`src/rtl/branch_resolver_pkg.sv`:
```
// Shared types, widths and decode constants for the branch resolver.
package branch_resolver_pkg;

    localparam int unsigned XLEN     = 32;
    localparam int unsigned F3_W     = 3;
    localparam int unsigned STATUS_W = 3;
    localparam int unsigned FCNT_W   = 4;

    // Bit positions inside the ALU compare-flag vector
    localparam int unsigned STATUS_EQ  = 0;
    localparam int unsigned STATUS_LT  = 1;
    localparam int unsigned STATUS_LTU = 2;

    typedef enum logic [1:0] {
        ST_IDLE     = 2'd0,
        ST_REDIRECT = 2'd1,
        ST_FLUSH    = 2'd2
    } state_t;

    localparam logic [F3_W-1:0] F3_BEQ  = 3'b000;
    localparam logic [F3_W-1:0] F3_BNE  = 3'b001;
    localparam logic [F3_W-1:0] F3_BLT  = 3'b100;
    localparam logic [F3_W-1:0] F3_BGE  = 3'b101;
    localparam logic [F3_W-1:0] F3_BLTU = 3'b110;
    localparam logic [F3_W-1:0] F3_BGEU = 3'b111;

    // jalr clears bit 0 of the computed address; branch/jal are pc-relative
    function automatic logic [XLEN-1:0] calc_target(
        input logic            jalr,
        input logic [XLEN-1:0] pc,
        input logic [XLEN-1:0] imm,
        input logic [XLEN-1:0] rs1
    );
        logic [XLEN-1:0] sum;
        sum = jalr ? (rs1 + imm) : (pc + imm);
        return jalr ? {sum[XLEN-1:1], 1'b0} : sum;
    endfunction

endpackage

```
`src/rtl/branch_resolver_cond.sv`:
```
// Branch condition decode: funct3 and compare flags to taken / illegal.
module branch_cond
    import branch_resolver_pkg::*;
(
    input  logic [F3_W-1:0]     funct3,
    input  logic [STATUS_W-1:0] status,
    output logic                taken_c,
    output logic                illegal_c
);

    always_comb begin
        taken_c   = 1'b0;
        illegal_c = 1'b0;
        case (funct3)
            F3_BEQ:  taken_c = status[STATUS_EQ];
            F3_BNE:  taken_c = !status[STATUS_EQ];
            F3_BLT:  taken_c = status[STATUS_LT];
            F3_BGE:  taken_c = !status[STATUS_LT];
            F3_BLTU: taken_c = status[STATUS_LTU];
            F3_BGEU: taken_c = !status[STATUS_LTU];
            default: illegal_c = 1'b1;
        endcase
    end

endmodule

```
`src/rtl/branch_resolver.sv`:
```
// Execute-stage control-transfer resolver: decides redirects, drives the
// fetch redirect strobe, holds flush, and reports misaligned/illegal transfers.
module branch_resolver
    import branch_resolver_pkg::*;
#(
    parameter int unsigned FLUSH_CYCLES = 2,
    parameter int unsigned CNT_W        = 16
) (
    input  logic                clk,
    input  logic                rst,
    input  logic                in_valid,
    output logic                in_ready,
    input  logic                is_branch,
    input  logic                is_jal,
    input  logic                is_jalr,
    input  logic [F3_W-1:0]     funct3,
    input  logic [STATUS_W-1:0] status,
    input  logic [XLEN-1:0]     pc,
    input  logic [XLEN-1:0]     imm,
    input  logic [XLEN-1:0]     rs1,
    output logic                redirect,
    output logic [XLEN-1:0]     target,
    output logic [XLEN-1:0]     link,
    output logic                flush,
    output logic                misalign,
    output logic                illegal,
    output logic [CNT_W-1:0]    taken_count
);

    state_t              state_q, state_d;
    logic [FCNT_W-1:0]   fcnt_q, fcnt_d;
    logic                redirect_d, flush_d, misalign_d, illegal_d;
    logic [XLEN-1:0]     target_d, link_d;
    logic [CNT_W-1:0]    count_d;

    logic                accept;
    logic [1:0]          class_cnt;
    logic                class_ok;
    logic                cond_taken, cond_illegal;
    logic [XLEN-1:0]     tgt;

    branch_cond u_cond (
        .funct3    (funct3),
        .status    (status),
        .taken_c   (cond_taken),
        .illegal_c (cond_illegal)
    );

    assign in_ready  = (state_q == ST_IDLE);
    assign accept    = in_valid && in_ready;
    assign class_cnt = 2'(is_branch) + 2'(is_jal) + 2'(is_jalr);
    assign class_ok  = (class_cnt == 2'd1);
    assign tgt       = calc_target(is_jalr, pc, imm, rs1);

    // State register and registered outputs
    always_ff @(posedge clk or posedge rst) begin
        if (rst) begin
            state_q     <= ST_IDLE;
            fcnt_q      <= '0;
            redirect    <= 1'b0;
            flush       <= 1'b0;
            misalign    <= 1'b0;
            illegal     <= 1'b0;
            target      <= '0;
            link        <= '0;
            taken_count <= '0;
        end else begin
            state_q     <= state_d;
            fcnt_q      <= fcnt_d;
            redirect    <= redirect_d;
            flush       <= flush_d;
            misalign    <= misalign_d;
            illegal     <= illegal_d;
            target      <= target_d;
            link        <= link_d;
            taken_count <= count_d;
        end
    end

    // Next-state and next-output logic; flush is high exactly while not IDLE
    always_comb begin
        state_d    = state_q;
        fcnt_d     = fcnt_q;
        redirect_d = 1'b0;
        flush_d    = 1'b0;
        misalign_d = 1'b0;
        illegal_d  = 1'b0;
        target_d   = target;
        link_d     = link;
        count_d    = taken_count;

        case (state_q)
            ST_IDLE: begin
                if (accept) begin
                    if (!class_ok || (is_branch && cond_illegal)) begin
                        illegal_d = 1'b1;
                    end else begin
                        if (!is_branch) begin
                            link_d = pc + XLEN'(4);
                        end
                        if (!is_branch || cond_taken) begin
                            if (tgt[1]) begin
                                misalign_d = 1'b1;
                            end else begin
                                redirect_d = 1'b1;
                                flush_d    = 1'b1;
                                target_d   = tgt;
                                count_d    = taken_count + CNT_W'(1);
                                state_d    = ST_REDIRECT;
                            end
                        end
                    end
                end
            end
            ST_REDIRECT: begin
                state_d = ST_FLUSH;
                fcnt_d  = FCNT_W'(FLUSH_CYCLES - 1);
                flush_d = 1'b1;
            end
            ST_FLUSH: begin
                if (fcnt_q == '0) begin
                    state_d = ST_IDLE;
                end else begin
                    fcnt_d  = fcnt_q - FCNT_W'(1);
                    flush_d = 1'b1;
                end
            end
            default: state_d = ST_IDLE;
        endcase
    end

endmodule
```
`config.mk`:
```
export PLATFORM = asap7
export DESIGN_NAME = branch_resolver
export DESIGN_NICKNAME = d
export VERILOG_FILES = /design/src/rtl/branch_resolver_pkg.sv /design/src/rtl/branch_resolver_cond.sv /design/src/rtl/branch_resolver.sv
export SDC_FILE = /design/constraint.sdc
export NUM_CORES = 1
export LEC_CHECK = 0
export BUFFER_PORTS_ARGS = -buffer_cell BUFx3_ASAP7_75t_R
export CELL_PAD_IN_SITES_DETAIL_PLACEMENT = 0
export CELL_PAD_IN_SITES_GLOBAL_PLACEMENT = 1
export CORE_ASPECT_RATIO = 0.7
export CORE_MARGIN = 1.2
export CORE_UTILIZATION = 33
export CORNER = TC
export CTS_CLUSTER_DIAMETER = 50
export DETAILED_ROUTE_END_ITERATION = 12
export GPL_ROUTABILITY_DRIVEN = 1
export PLACE_DENSITY = 0.72
export SYNTH_ARGS = -nofsm -noshare
export SYNTH_HDL_FRONTEND = slang
export SYNTH_SLANG_ARGS = --single-unit
```
`constraint.sdc`:
```
# times in ps, capacitances in fF
create_clock -name clk -period 645 [get_ports clk]
set_clock_uncertainty 10 [all_clocks]
set_input_delay 161.25 -clock clk [delete_from_list [all_inputs] [get_ports clk]]
set_output_delay 161.25 -clock clk [all_outputs]
set_load 5 [all_outputs]
```
## Yosys cells after proc, flatten, opt, wreduce, memory -nomap -nowiden

Index checks and enable logic that the tools add are counted.

- Register bits after elaboration: 89
- Bits of input ports: 108
- Output and inout port bits: 85
- Word-level logic and storage cells: 78

- Add/subtract/negate cells: 7
- Eq/ne operators: 14
- Muxes and demuxes: 27
- Bitwise logic cells: 3
- Reductions and logical operators: 18

Operator list:

| operator | number |
|---|---|
| 32-bit adder | 2 |
| 32-bit by 3-bit adder with 32-bit output, second input constant | 1 |
| 32-bit 2-to-1 mux | 1 |
| 16-bit by 1-bit adder with 16-bit output, second input constant | 1 |
| 1-bit 2-to-1 mux | 16 |
| 3-bit equality test, second input constant | 4 |
| 2-bit 2-to-1 mux | 5 |
| 5-bit AND reduction | 2 |
| 2-bit != test, second input constant | 4 |
| 4-bit one-hot mux with 2 select lines | 1 |
| 1-bit one-hot mux with 6 select lines | 1 |
| 2-bit one-hot mux with 3 select lines | 1 |
| 6-bit OR reduction | 1 |
| 1-bit zero test | 5 |
| 2-bit by 1-bit equality test with 1-bit output, second input constant | 2 |
| 4-bit zero test | 1 |
| 4-bit 2-to-1 mux | 1 |
| 2-bit by 1-bit != test with 1-bit output, second input constant | 2 |
| 4-bit AND reduction | 1 |
| 4-bit by 1-bit subtractor with 4-bit output, second input constant | 1 |
| 3-bit by 1-bit equality test with 1-bit output, second input constant | 1 |
| 3-bit zero test | 1 |
| 1-bit inverter | 3 |
| 1-bit one-hot mux with 3 select lines | 1 |
| 8 further kinds | 10 |

## Logic depth before layout (Yosys ltp)

Gate-level depths: netlist of run 1.

- Depth after elaboration: 8
- Mapped depth: 13
- Gate-level depth less buffers: 12

## By module

Synthesis of run 1 repeated with hierarchy kept, for this count alone.

- Cell total of the unflattened synthesis: 808
- Area, all modules: 105.443 um2

By module, submodules not included:

| module | times used | cells an instance | area each (um2) | seq. area each (um2) |
|---|---|---|---|---|
| branch_resolver | 1 | 797 | 104.232 | 33.738 |
| branch_cond | 1 | 11 | 1.210 | 0.000 |

## Worst setup path after synthesis of run 1

No wires, ideal clock.

- Kind: input port to flip-flop
- Start: input is_jalr
- End: register taken_count[12]
- Setup time: 28.0 ps
- Arrival time: 546.5 ps
- Data required time: 607.0 ps
- Setup slack: 60.5 ps
- Stages on the path: 11
- Buffers on the path: 1
- Cells stage by stage: BUFx3 -> AND2x2 -> AO21x1 -> AND2x2 -> FAx1 -> INVx1 -> OR3x1 -> OR4x1 -> OR4x1 -> OR4x1 -> XNOR2x1

- Word-level cells in the longest chain between the ends: 6
- Elaborated cells on any way between the ends: 8
- Classes of those cells: add/sub: 1; eq/ne: 1; mux: 1; bitwise: 2; reduce/logical: 3

RTL lines:

| element | line | source |
|---|---|---|
| start: declaration | branch_resolver.sv:15 | `input logic is_jalr,` |
| 2-bit by 1-bit adder with 2-bit output | branch_resolver.sv:51 | `assign class_cnt = 2'(is_branch) + 2'(is_jal) + 2'(is_jalr);` |
| 2-bit by 1-bit equality test with 1-bit output | branch_resolver.sv:52 | `assign class_ok = (class_cnt == 2'd1);` |
| 1-bit zero test | branch_resolver.sv:95 | `if (!class_ok \|\| (is_branch && cond_illegal)) begin` |
| 1-bit logical OR | branch_resolver.sv:95 |  |
| 1-bit inverter (no source line) | n/a |  |
| 5-bit AND reduction (no source line) * | n/a |  |
| end signal: assignment | branch_resolver.sv:76 | `taken_count <= count_d;` |
| end: declaration | branch_resolver.sv:27 | `output logic [CNT_W-1:0] taken_count` |

Every way passes the cells marked *; elsewhere a longest branch is shown, timed or not.
A chain may end at the register's enable or synchronous reset.

## Worst setup path after layout of run 1

- Start: input is_jalr
- End: register target[21]

- Word-level cells in the longest chain between the ends: 6
- Elaborated cells on any way between the ends: 8
- Classes of those cells: add/sub: 1; eq/ne: 1; mux: 1; bitwise: 2; reduce/logical: 3

RTL lines:

| element | line | source |
|---|---|---|
| 2-bit by 1-bit adder with 2-bit output | branch_resolver.sv:51 |  |
| 2-bit by 1-bit equality test with 1-bit output | branch_resolver.sv:52 |  |
| 1-bit zero test | branch_resolver.sv:95 |  |
| 1-bit logical OR | branch_resolver.sv:95 |  |
| 1-bit inverter (no source line) | n/a |  |
| 5-bit AND reduction (no source line) | n/a |  |
| end signal: assignment | branch_resolver.sv:74 | `target <= target_d;` |
| end: declaration | branch_resolver.sv:22 | `output logic [XLEN-1:0] target,` |

Several ways; a longest one is shown, not always the timed one.

==> impl_metrics.prom, run 1 <==
# TYPE chip_impl_metric gauge
chip_impl_info{name="regToRegStartpoint",value="state_q[0]$_DFFE_PP0P_"} 1
chip_impl_info{name="rsz0062_at_grt",value="false"} 1
chip_impl_metric{name="n_antenna_cell",unit=""} 0
chip_impl_metric{name="yosys_warnings",unit=""} 1
chip_impl_metric{name="num_io_pins",unit=""} 193
chip_impl_metric{name="routed-via-count",unit=""} 8208
chip_impl_metric{name="report.final.hold_viol_count",unit=""} 0
chip_impl_info{name="path_class",value="input pin to flip-flop"} 1
chip_impl_metric{name="slew-limit-headroom",unit=""} 0.354
chip_impl_metric{name="grt.overflow.total",unit=""} 0
chip_impl_metric{name="core",unit="µm²"} 311
chip_impl_metric{name="drc",unit=""} 0
chip_impl_metric{name="cts_htree_levels",unit=""} 3
chip_impl_metric{name="clock_pin_slew_worst_setup_and_hold_paths",unit="ps"} 18
chip_impl_metric{name="design.final.nets",unit=""} 1201
chip_impl_metric{name="first_global_vias",unit=""} 7381
chip_impl_info{name="start_kind",value="input pin"} 1
chip_impl_info{name="result_of_the_run",value="complete, no violations"} 1
chip_impl_metric{name="first_iter_violations",unit=""} 146
chip_impl_metric{name="synth.yosys.seq_area_share",unit=""} 0.319
chip_impl_metric{name="worstMarginPinSlew",unit="ps"} 207
chip_impl_metric{name="grt_max_degree",unit=""} 56
chip_impl_metric{name="overall_power_of_the_completed_layout",unit="µW"} 796
chip_impl_metric{name="cts_hold_repair.buffers",unit=""} 0
chip_impl_metric{name="critPathArrivalTime",unit="ps"} 597
chip_impl_metric{name="synth.avg_cell_area",unit="µm²"} 0.129
chip_impl_metric{name="r2r_setup_slack",unit="ps"} 196
chip_impl_metric{name="hold_depth",unit=""} 1
chip_impl_metric{name="final_layout_size_suffix_gt1_frac",unit=""} 0.487
chip_impl_metric{name="power_density",unit="mW/mm²"} 6080
chip_impl_metric{name="power_leakage",unit="nW"} 103
chip_impl_metric{name="setup_ws_post_layout",unit="ps"} 76.3
chip_impl_metric{name="timing.final.crit_share",unit=""} 0.882
chip_impl_metric{name="port_buffers",unit=""} 191
chip_impl_metric{name="synth.ff_latch_count",unit=""} 89
chip_impl_metric{name="post_detailed_placement_half_perimeter_wirelength",unit="µm"} 2330
chip_impl_metric{name="dieWidth",unit="µm"} 23.8
chip_impl_metric{name="tritoncts_num_sinks",unit=""} 89
chip_impl_metric{name="r2r_cells",unit=""} 9
chip_impl_metric{name="synthesis.instances",unit=""} 816
chip_impl_metric{name="flow.area_growth_from_synthesis",unit="%"} 24.0
chip_impl_metric{name="post_cts_resized",unit=""} 0
chip_impl_metric{name="die_h",unit="µm"} 17.4
chip_impl_metric{name="clkLatencyLatePin",unit="ps"} 57
chip_impl_metric{name="dpl-instance-area",unit="µm²"} 128
chip_impl_metric{name="wl_per_cell",unit="µm"} 2.33
chip_impl_info{name="timing.hold.worst.class",value="flip-flop to flip-flop"} 1
chip_impl_metric{name="ys_types",unit=""} 41
chip_impl_metric{name="max-vdd-ir-drop",unit="mV"} 2.74
chip_impl_metric{name="floorplan.initialDensity",unit=""} 0.340
chip_impl_metric{name="max_cap_viol_count",unit=""} 0
chip_impl_info{name="layout.cells.most_common",value="BUFx3_ASAP7_75t_R"} 1
chip_impl_metric{name="dieArea",unit="µm²"} 413
chip_impl_info{name="crit-reg2reg-capture",value="target[21]$_DFFE_PP0P_"} 1
chip_impl_metric{name="grt_pass1_wl",unit="µm"} 4170
chip_impl_info{name="worst_setup_path_end_kind",value="flip-flop"} 1
chip_impl_info{name="cts_tree",value="done"} 1
chip_impl_info{name="hold_path_startpoint",value="link[11]$_DFFE_PP0P_"} 1
chip_impl_metric{name="post_drt_via_cell_ratio",unit=""} 6.81
chip_impl_metric{name="setup_viol",unit=""} 0
chip_impl_metric{name="syn-cell-area",unit="µm²"} 106
chip_impl_metric{name="cts_inserted_buffers",unit=""} 9
chip_impl_metric{name="fin_area",unit="µm²"} 131
chip_impl_metric{name="placement_row_count",unit=""} 54
chip_impl_metric{name="post-place-ws",unit="ps"} -41.1
chip_impl_metric{name="wirelength",unit="µm"} 2800
chip_impl_metric{name="post_cts.repair.setup_buffers",unit=""} 0
chip_impl_metric{name="path_max_fanout",unit=""} 43
chip_impl_metric{name="finalCriticalPeriod",unit="ps"} 569
chip_impl_metric{name="cp_data_required_time",unit="ps"} 674
chip_impl_metric{name="ant_nets",unit=""} 0
chip_impl_info{name="layout.cells.most_common_list",value="197 x BUFx3_ASAP7_75t_R, 127 x AND2x2_ASAP7_75t_R, 104 x INVx1_ASAP7_75t_R"} 1
chip_impl_info{name="worstHoldEndpoint",value="link[11]$_DFFE_PP0P_"} 1
chip_impl_metric{name="clock_tree.buffer_depth",unit=""} 2
chip_impl_metric{name="num-fill-cells",unit=""} 1671
chip_impl_metric{name="globalRouteTotalUtil",unit=""} 0.0811
chip_impl_metric{name="layout.core_utilization",unit=""} 0.421
chip_impl_metric{name="gp_congestion",unit=""} 0.556
chip_impl_metric{name="dr.pass1.iters",unit=""} 4
chip_impl_metric{name="clock.fmax",unit="GHz"} 1.76
chip_impl_info{name="root_buffer_selected_by_cts",value="BUFx8_ASAP7_75t_R"} 1
chip_impl_metric{name="maxSlewViolCount",unit=""} 0
cell usage after synthesis:
cell | n | area [µm²]
AO22x1_ASAP7_75t_R | 2 | 0.262
AO21x2_ASAP7_75t_R | 1 | 0.102
NAND2x1_ASAP7_75t_R | 25 | 2.19
OR2x2_ASAP7_75t_R | 20 | 1.75
OA31x2_ASAP7_75t_R | 1 | 0.219
XNOR2x1_ASAP7_75t_R | 4 | 0.700
OA211x2_ASAP7_75t_R | 11 | 1.28
AND2x4_ASAP7_75t_R | 1 | 0.146
TIEHIx1_ASAP7_75t_R | 1 | 0.0437
AO221x1_ASAP7_75t_R | 6 | 0.875
AOI211x1_ASAP7_75t_R | 6 | 1.05
INVx2_ASAP7_75t_R | 1 | 0.0583
AND3x1_ASAP7_75t_R | 42 | 3.67
DFFASRHQNx1_ASAP7_75t_R | 89 | 33.7
AOI221x1_ASAP7_75t_R | 3 | 0.612
BUFx3_ASAP7_75t_R | 5 | 0.437
FAx1_ASAP7_75t_R | 1 | 0.204
AND2x2_ASAP7_75t_R | 127 | 11.1
TIELOx1_ASAP7_75t_R | 1 | 0.0437
OA21x2_ASAP7_75t_R | 39 | 3.98
NOR2x1_ASAP7_75t_R | 18 | 1.57
XOR2x1_ASAP7_75t_R | 2 | 0.350
AND4x1_ASAP7_75t_R | 10 | 1.02
AOI21x1_ASAP7_75t_R | 18 | 2.10
AO211x2_ASAP7_75t_R | 5 | 1.17
OAI21x1_ASAP7_75t_R | 11 | 1.28
NAND3x1_ASAP7_75t_R | 1 | 0.160
AOI22x1_ASAP7_75t_R | 1 | 0.146
AO32x1_ASAP7_75t_R | 3 | 0.350
NOR3x1_ASAP7_75t_R | 1 | 0.160
AND5x1_ASAP7_75t_R | 3 | 0.350
XOR2x2_ASAP7_75t_R | 46 | 7.38
INVx1_ASAP7_75t_R | 105 | 4.59
AND5x2_ASAP7_75t_R | 3 | 0.875
OR3x1_ASAP7_75t_R | 19 | 1.66
AO21x1_ASAP7_75t_R | 94 | 8.22
BUFx2_ASAP7_75t_R | 18 | 1.31
MAJx2_ASAP7_75t_R | 28 | 3.67
AO31x2_ASAP7_75t_R | 4 | 0.933
OR4x1_ASAP7_75t_R | 10 | 1.02
XNOR2x2_ASAP7_75t_R | 30 | 4.81
worst max-delay path, cell delays in order:
cell and delay, ps:
BUFx3_ASAP7_75t_R 16, INVx2_ASAP7_75t_R 10, BUFx3_ASAP7_75t_R 40, AO21x1_ASAP7_75t_R 34, OA31x2_ASAP7_75t_R 32, NAND2x1_ASAP7_75t_R 39
OR3x1_ASAP7_75t_R 40, BUFx3_ASAP7_75t_R 62, INVx1_ASAP7_75t_R 25, BUFx6f_ASAP7_75t_R 34, NAND2x1_ASAP7_75t_R 25, OR4x1_ASAP7_75t_R 21
AND3x1_ASAP7_75t_R 24
power by group:
part | internal (mW) | switching, mW | total [mW]
clock | 0.0632 | 0.0640 | 0.127
combinational | 0.201 | 0.227 | 0.427
sequential | 0.216 | 0.0250 | 0.241
logic make-up after synthesis:
logic type	after synthesis	synth area share
AND/OR/NAND/NOR	280	0.243
AO/OA/AOI/OAI	205	0.214
buffers and inverters	129	0.0606
flip-flops	89	0.319
XOR/XNOR	82	0.125
adder cells (fa/ha/maj)	29	0.0367
other	2	0.000828
flip-flops by register name, summed over array words and instances (netlist names):
signal and flops:
flush 1, illegal 1, fcnt_q 4, target 31
state_q 2, redirect 1, misalign 1, link 32
taken_count 16
stage by stage:
stage	std cells	TNS [ps]	hold WS [ps]
finish	1205	0	48.5
global route	1205	0	50.3
CTS	1204	0	48.8
detailed placement	1188	-320	49.3
global placement	1188	-223	48.0
floorplan	904	0	46.0
worst max-delay path by stage:
stage | start | to | slack [ps] | cells past startpoint
finish | is_jalr | target[21]$_DFFE_PP0P_ | 76 | 13
CTS | is_jalr | target[30]$_DFFE_PP0P_ | 20 | 13
floorplan | is_jalr | taken_count[12]$_DFFE_PP0P_ | 61 | 11
global route | is_jalr | target[28]$_DFFE_PP0P_ | 61 | 13
global placement | is_jalr | target[31]$_DFFE_PP0P_ | -33 | 13
detailed placement | is_jalr | target[28]$_DFFE_PP0P_ | -41 | 13
layer usage:
metal	wire, µm	global-route usage	vias to the layer above
M1	-	-	3179
M5	137	0.0279	2
M3	1170	0.137	450
M7	0	0	-
M4	317	0.0419	116
M6	0	0	0
M2	1180	0.196	4461
final cells by class:
| cell class | count | area (µm²) | area share |
|---|---|---|---|
| timing repair buffer | 200 | 17.7 | 0.135 |
| clock buffer | 11 | 1.95 | 0.0149 |
| clock inverter | 5 | 0.452 | 0.00345 |
| inverter | 106 | 4.68 | 0.0357 |
| tap | 108 | 3.15 | 0.0240 |
| tie | 90 | 3.94 | 0.0301 |
| sequential | 89 | 33.7 | 0.258 |
| multi-input combinational | 596 | 65.4 | 0.499 |
No activity file was read; power rests on OpenSTA's default activity.
==> run 2: changes to the inputs <==
--- a/config.mk
+++ b/config.mk
@@ -12,7 +12,7 @@
 export CORE_MARGIN = 1.2
 export CORE_UTILIZATION = 33
 export CORNER = TC
-export CTS_CLUSTER_DIAMETER = 50
+export CTS_CLUSTER_DIAMETER = 15
 export DETAILED_ROUTE_END_ITERATION = 12
 export GPL_ROUTABILITY_DRIVEN = 1
 export PLACE_DENSITY = 0.72
==> constraint.sdc (replaced) <==
# times in ps, capacitances in fF
create_clock -name clk -period 645 [get_ports clk]
set_clock_uncertainty 10 [all_clocks]
set_input_delay 32.25 -clock clk [delete_from_list [all_inputs] [get_ports clk]]
set_output_delay 32.25 -clock clk [all_outputs]
set_load 5 [all_outputs]
==> run 2 against run 1 <==
Clock power about the same. Combinational power barely moved. Non-clock buffer count increased by 4. Sequential share of layout area fell by 0.10 points. Register-to-register slack worse by 5 ps. Cell area rose by 0.39%. Sequential cell count did not move. Wire length rose by 1.0%. Worst setup slack better by 100 ps. Worst hold slack worse by 46 ps. Utilization grew 0.16 points. Fmax rose by 22%. Critical endpoint is now target[31]$_DFFE_PP0P_.
==> impl_metrics.prom, run 2 (synthesis results as in run 1) <==
# TYPE chip_impl_metric gauge
chip_impl_info{name="result_of_the_run",value="complete, no violations"} 1
chip_impl_metric{name="p_sw_frac",unit=""} 0.402
chip_impl_metric{name="dieArea",unit="µm²"} 413
chip_impl_metric{name="largest_register_ffs",unit=""} 32
chip_impl_metric{name="globalRouteTotalUtil",unit=""} 0.0824
chip_impl_info{name="cts_tree",value="done"} 1
chip_impl_metric{name="fin_area",unit="µm²"} 131
chip_impl_metric{name="post_cts_resized",unit=""} 0
chip_impl_metric{name="num_io_pins",unit=""} 193
chip_impl_metric{name="net-switching-power",unit="µW"} 320
chip_impl_metric{name="power_leakage",unit="nW"} 102
chip_impl_info{name="timing.hold.worst.class",value="input pin to flip-flop"} 1
chip_impl_metric{name="cts_inserted_buffers",unit=""} 9
chip_impl_info{name="path_class",value="input pin to flip-flop"} 1
chip_impl_metric{name="core",unit="µm²"} 311
chip_impl_metric{name="flow.area_growth_from_synthesis",unit="%"} 24.5
chip_impl_metric{name="design.final.nets",unit=""} 1205
chip_impl_metric{name="port_buffers",unit=""} 191
chip_impl_metric{name="maxSlewViolCount",unit=""} 0
chip_impl_info{name="layout.cells.most_common",value="BUFx3_ASAP7_75t_R"} 1
chip_impl_metric{name="post_cts.repair.setup_buffers",unit=""} 0
chip_impl_metric{name="worstMarginPinSlew",unit="ps"} 200
chip_impl_metric{name="dr.pass1.iters",unit=""} 4
chip_impl_info{name="rsz0062_at_grt",value="false"} 1
chip_impl_metric{name="grt_max_degree",unit=""} 51
chip_impl_metric{name="tritoncts_num_sinks",unit=""} 89
chip_impl_metric{name="first_iter_violations",unit=""} 235
chip_impl_info{name="root_buffer_selected_by_cts",value="BUFx8_ASAP7_75t_R"} 1
chip_impl_info{name="start_kind",value="input pin"} 1
chip_impl_metric{name="max-vdd-ir-drop",unit="mV"} 2.63
chip_impl_metric{name="die_h",unit="µm"} 17.4
chip_impl_metric{name="setup_viol",unit=""} 0
chip_impl_info{name="largest_register",value="link"} 1
chip_impl_metric{name="path_max_fanout",unit=""} 34
chip_impl_metric{name="cp_data_required_time",unit="ps"} 674
chip_impl_metric{name="wl_per_cell",unit="µm"} 2.34
chip_impl_metric{name="grt_pass1_wl",unit="µm"} 4210
chip_impl_metric{name="finalCriticalPeriod",unit="ps"} 467
chip_impl_metric{name="grt.overflow.total",unit=""} 0
chip_impl_info{name="layout_top_registers",value="link: 32 flops, target: 31 flops, taken_count: 16 flops"} 1
chip_impl_metric{name="dpl-instance-area",unit="µm²"} 128
chip_impl_metric{name="first_global_vias",unit=""} 7544
chip_impl_metric{name="post_detailed_placement_half_perimeter_wirelength",unit="µm"} 2340
chip_impl_metric{name="placement_row_count",unit=""} 54
chip_impl_metric{name="power.internal",unit="µW"} 475
chip_impl_info{name="layout.cells.most_common_list",value="197 x BUFx3_ASAP7_75t_R, 127 x AND2x2_ASAP7_75t_R, 104 x INVx1_ASAP7_75t_R"} 1
chip_impl_metric{name="timing.final.crit_share",unit=""} 0.724
chip_impl_metric{name="clkLatencyLatePin",unit="ps"} 57
chip_impl_metric{name="gp_congestion",unit=""} 0.559
chip_impl_metric{name="floorplan.initialDensity",unit=""} 0.340
chip_impl_metric{name="r2r_setup_slack",unit="ps"} 191
chip_impl_metric{name="fin_setup_tns",unit="ps"} 0
chip_impl_metric{name="num-fill-cells",unit=""} 1697
chip_impl_metric{name="n_antenna_cell",unit=""} 0
chip_impl_metric{name="final_layout_size_suffix_gt1_frac",unit=""} 0.489
chip_impl_info{name="worst_setup_path_end_kind",value="flip-flop"} 1
chip_impl_metric{name="ant_nets",unit=""} 0
chip_impl_metric{name="report.final.hold_viol_count",unit=""} 0
chip_impl_metric{name="slew-limit-headroom",unit=""} 0.376
chip_impl_metric{name="clock_group_share_of_total_power",unit=""} 0.159
chip_impl_metric{name="critPathArrivalTime",unit="ps"} 496
chip_impl_metric{name="drc",unit=""} 0
chip_impl_metric{name="clock_tree.buffer_depth",unit=""} 2
chip_impl_metric{name="wirelength",unit="µm"} 2830
chip_impl_metric{name="proportion_of_power_drawn_by_combinational_gates",unit=""} 0.538
chip_impl_metric{name="dieWidth",unit="µm"} 23.8
chip_impl_metric{name="max_cap_viol_count",unit=""} 0
chip_impl_metric{name="overall_power_of_the_completed_layout",unit="µW"} 795
chip_impl_metric{name="routed-via-count",unit=""} 8283
chip_impl_metric{name="seqPwrFrac",unit=""} 0.303
chip_impl_metric{name="clock.fmax",unit="GHz"} 2.14
chip_impl_metric{name="power_density",unit="mW/mm²"} 6050
chip_impl_metric{name="clock_pin_slew_worst_setup_and_hold_paths",unit="ps"} 21
chip_impl_metric{name="cts_htree_levels",unit=""} 3
chip_impl_metric{name="post_drt_via_cell_ratio",unit=""} 6.85
==> run 2: timing repair <==
item                                   CTS  global route
endpoints found under the hold margin   46             0
setup endpoints to repair                0             0
hold buffers                             6             0
==> run 2: worst paths after layout <==
kind	start	end	cells past startpoint
min in group asynchronous	rst	taken_count[13]$_DFFE_PP0P_	3
hold reg to reg	link[11]$_DFFE_PP0P_	link[11]$_DFFE_PP0P_	1
setup / recovery	is_jalr	target[31]$_DFFE_PP0P_	12
hold / removal	pc[27]	link[27]$_DFFE_PP0P_	4
max in group asynchronous	rst	target[9]$_DFFE_PP0P_	4
setup reg to reg	state_q[0]$_DFFE_PP0P_	taken_count[12]$_DFFE_PP0P_	7
==> run 2: through the flow <==
step                utilization  setup WS [ps]  std cells  hold WS, ps
floorplan                     -            190        904         32.6
global placement          0.412            121       1187         47.5
detailed placement        0.412            117       1187         48.1
CTS                       0.423            182       1209        0.102
global route              0.423            159       1209        0.914
finish                    0.423            178       1209         2.63
==> run 2: final cells by class <==
class | instances | area, µm² | area share
tap | 108 | 3.15 | 0.0240
clock buffer | 10 | 1.75 | 0.0133
inverter | 106 | 4.68 | 0.0356
clock inverter | 6 | 1.02 | 0.00776
tie | 90 | 3.94 | 0.0299
sequential | 89 | 33.7 | 0.257
timing repair buffer | 204 | 17.8 | 0.136
multi-input combinational | 596 | 65.4 | 0.497
==> run 2: worst max-delay path, stage by stage <==
cell                 delay, ps
BUFx3_ASAP7_75t_R           38
INVx2_ASAP7_75t_R           21
BUFx3_ASAP7_75t_R           45
AO21x1_ASAP7_75t_R          32
OA31x2_ASAP7_75t_R          32
NAND2x1_ASAP7_75t_R         31
OR3x1_ASAP7_75t_R           65
INVx1_ASAP7_75t_R           76
BUFx3_ASAP7_75t_R           43
NAND2x1_ASAP7_75t_R         15
AO211x2_ASAP7_75t_R         24
AND3x1_ASAP7_75t_R          24
==> run 2: metal layers <==
metal	routed length (µm)	GRT usage
M6	0	0
M3	1170	0.140
M7	0	0
M4	351	0.0447
M2	1160	0.194
M5	147	0.0291
==> run 2: power groups by stage <==
stage          logic [mW]  clock network [mW]  registers (mW)
3_5_place_dp        0.431                   0           0.245
2_1_floorplan       0.307                   0           0.240
3_3_place_gp        0.430                   0           0.245
4_1_cts             0.433               0.129           0.241
6_report            0.428               0.126           0.241
5_1_grt             0.448               0.135           0.244
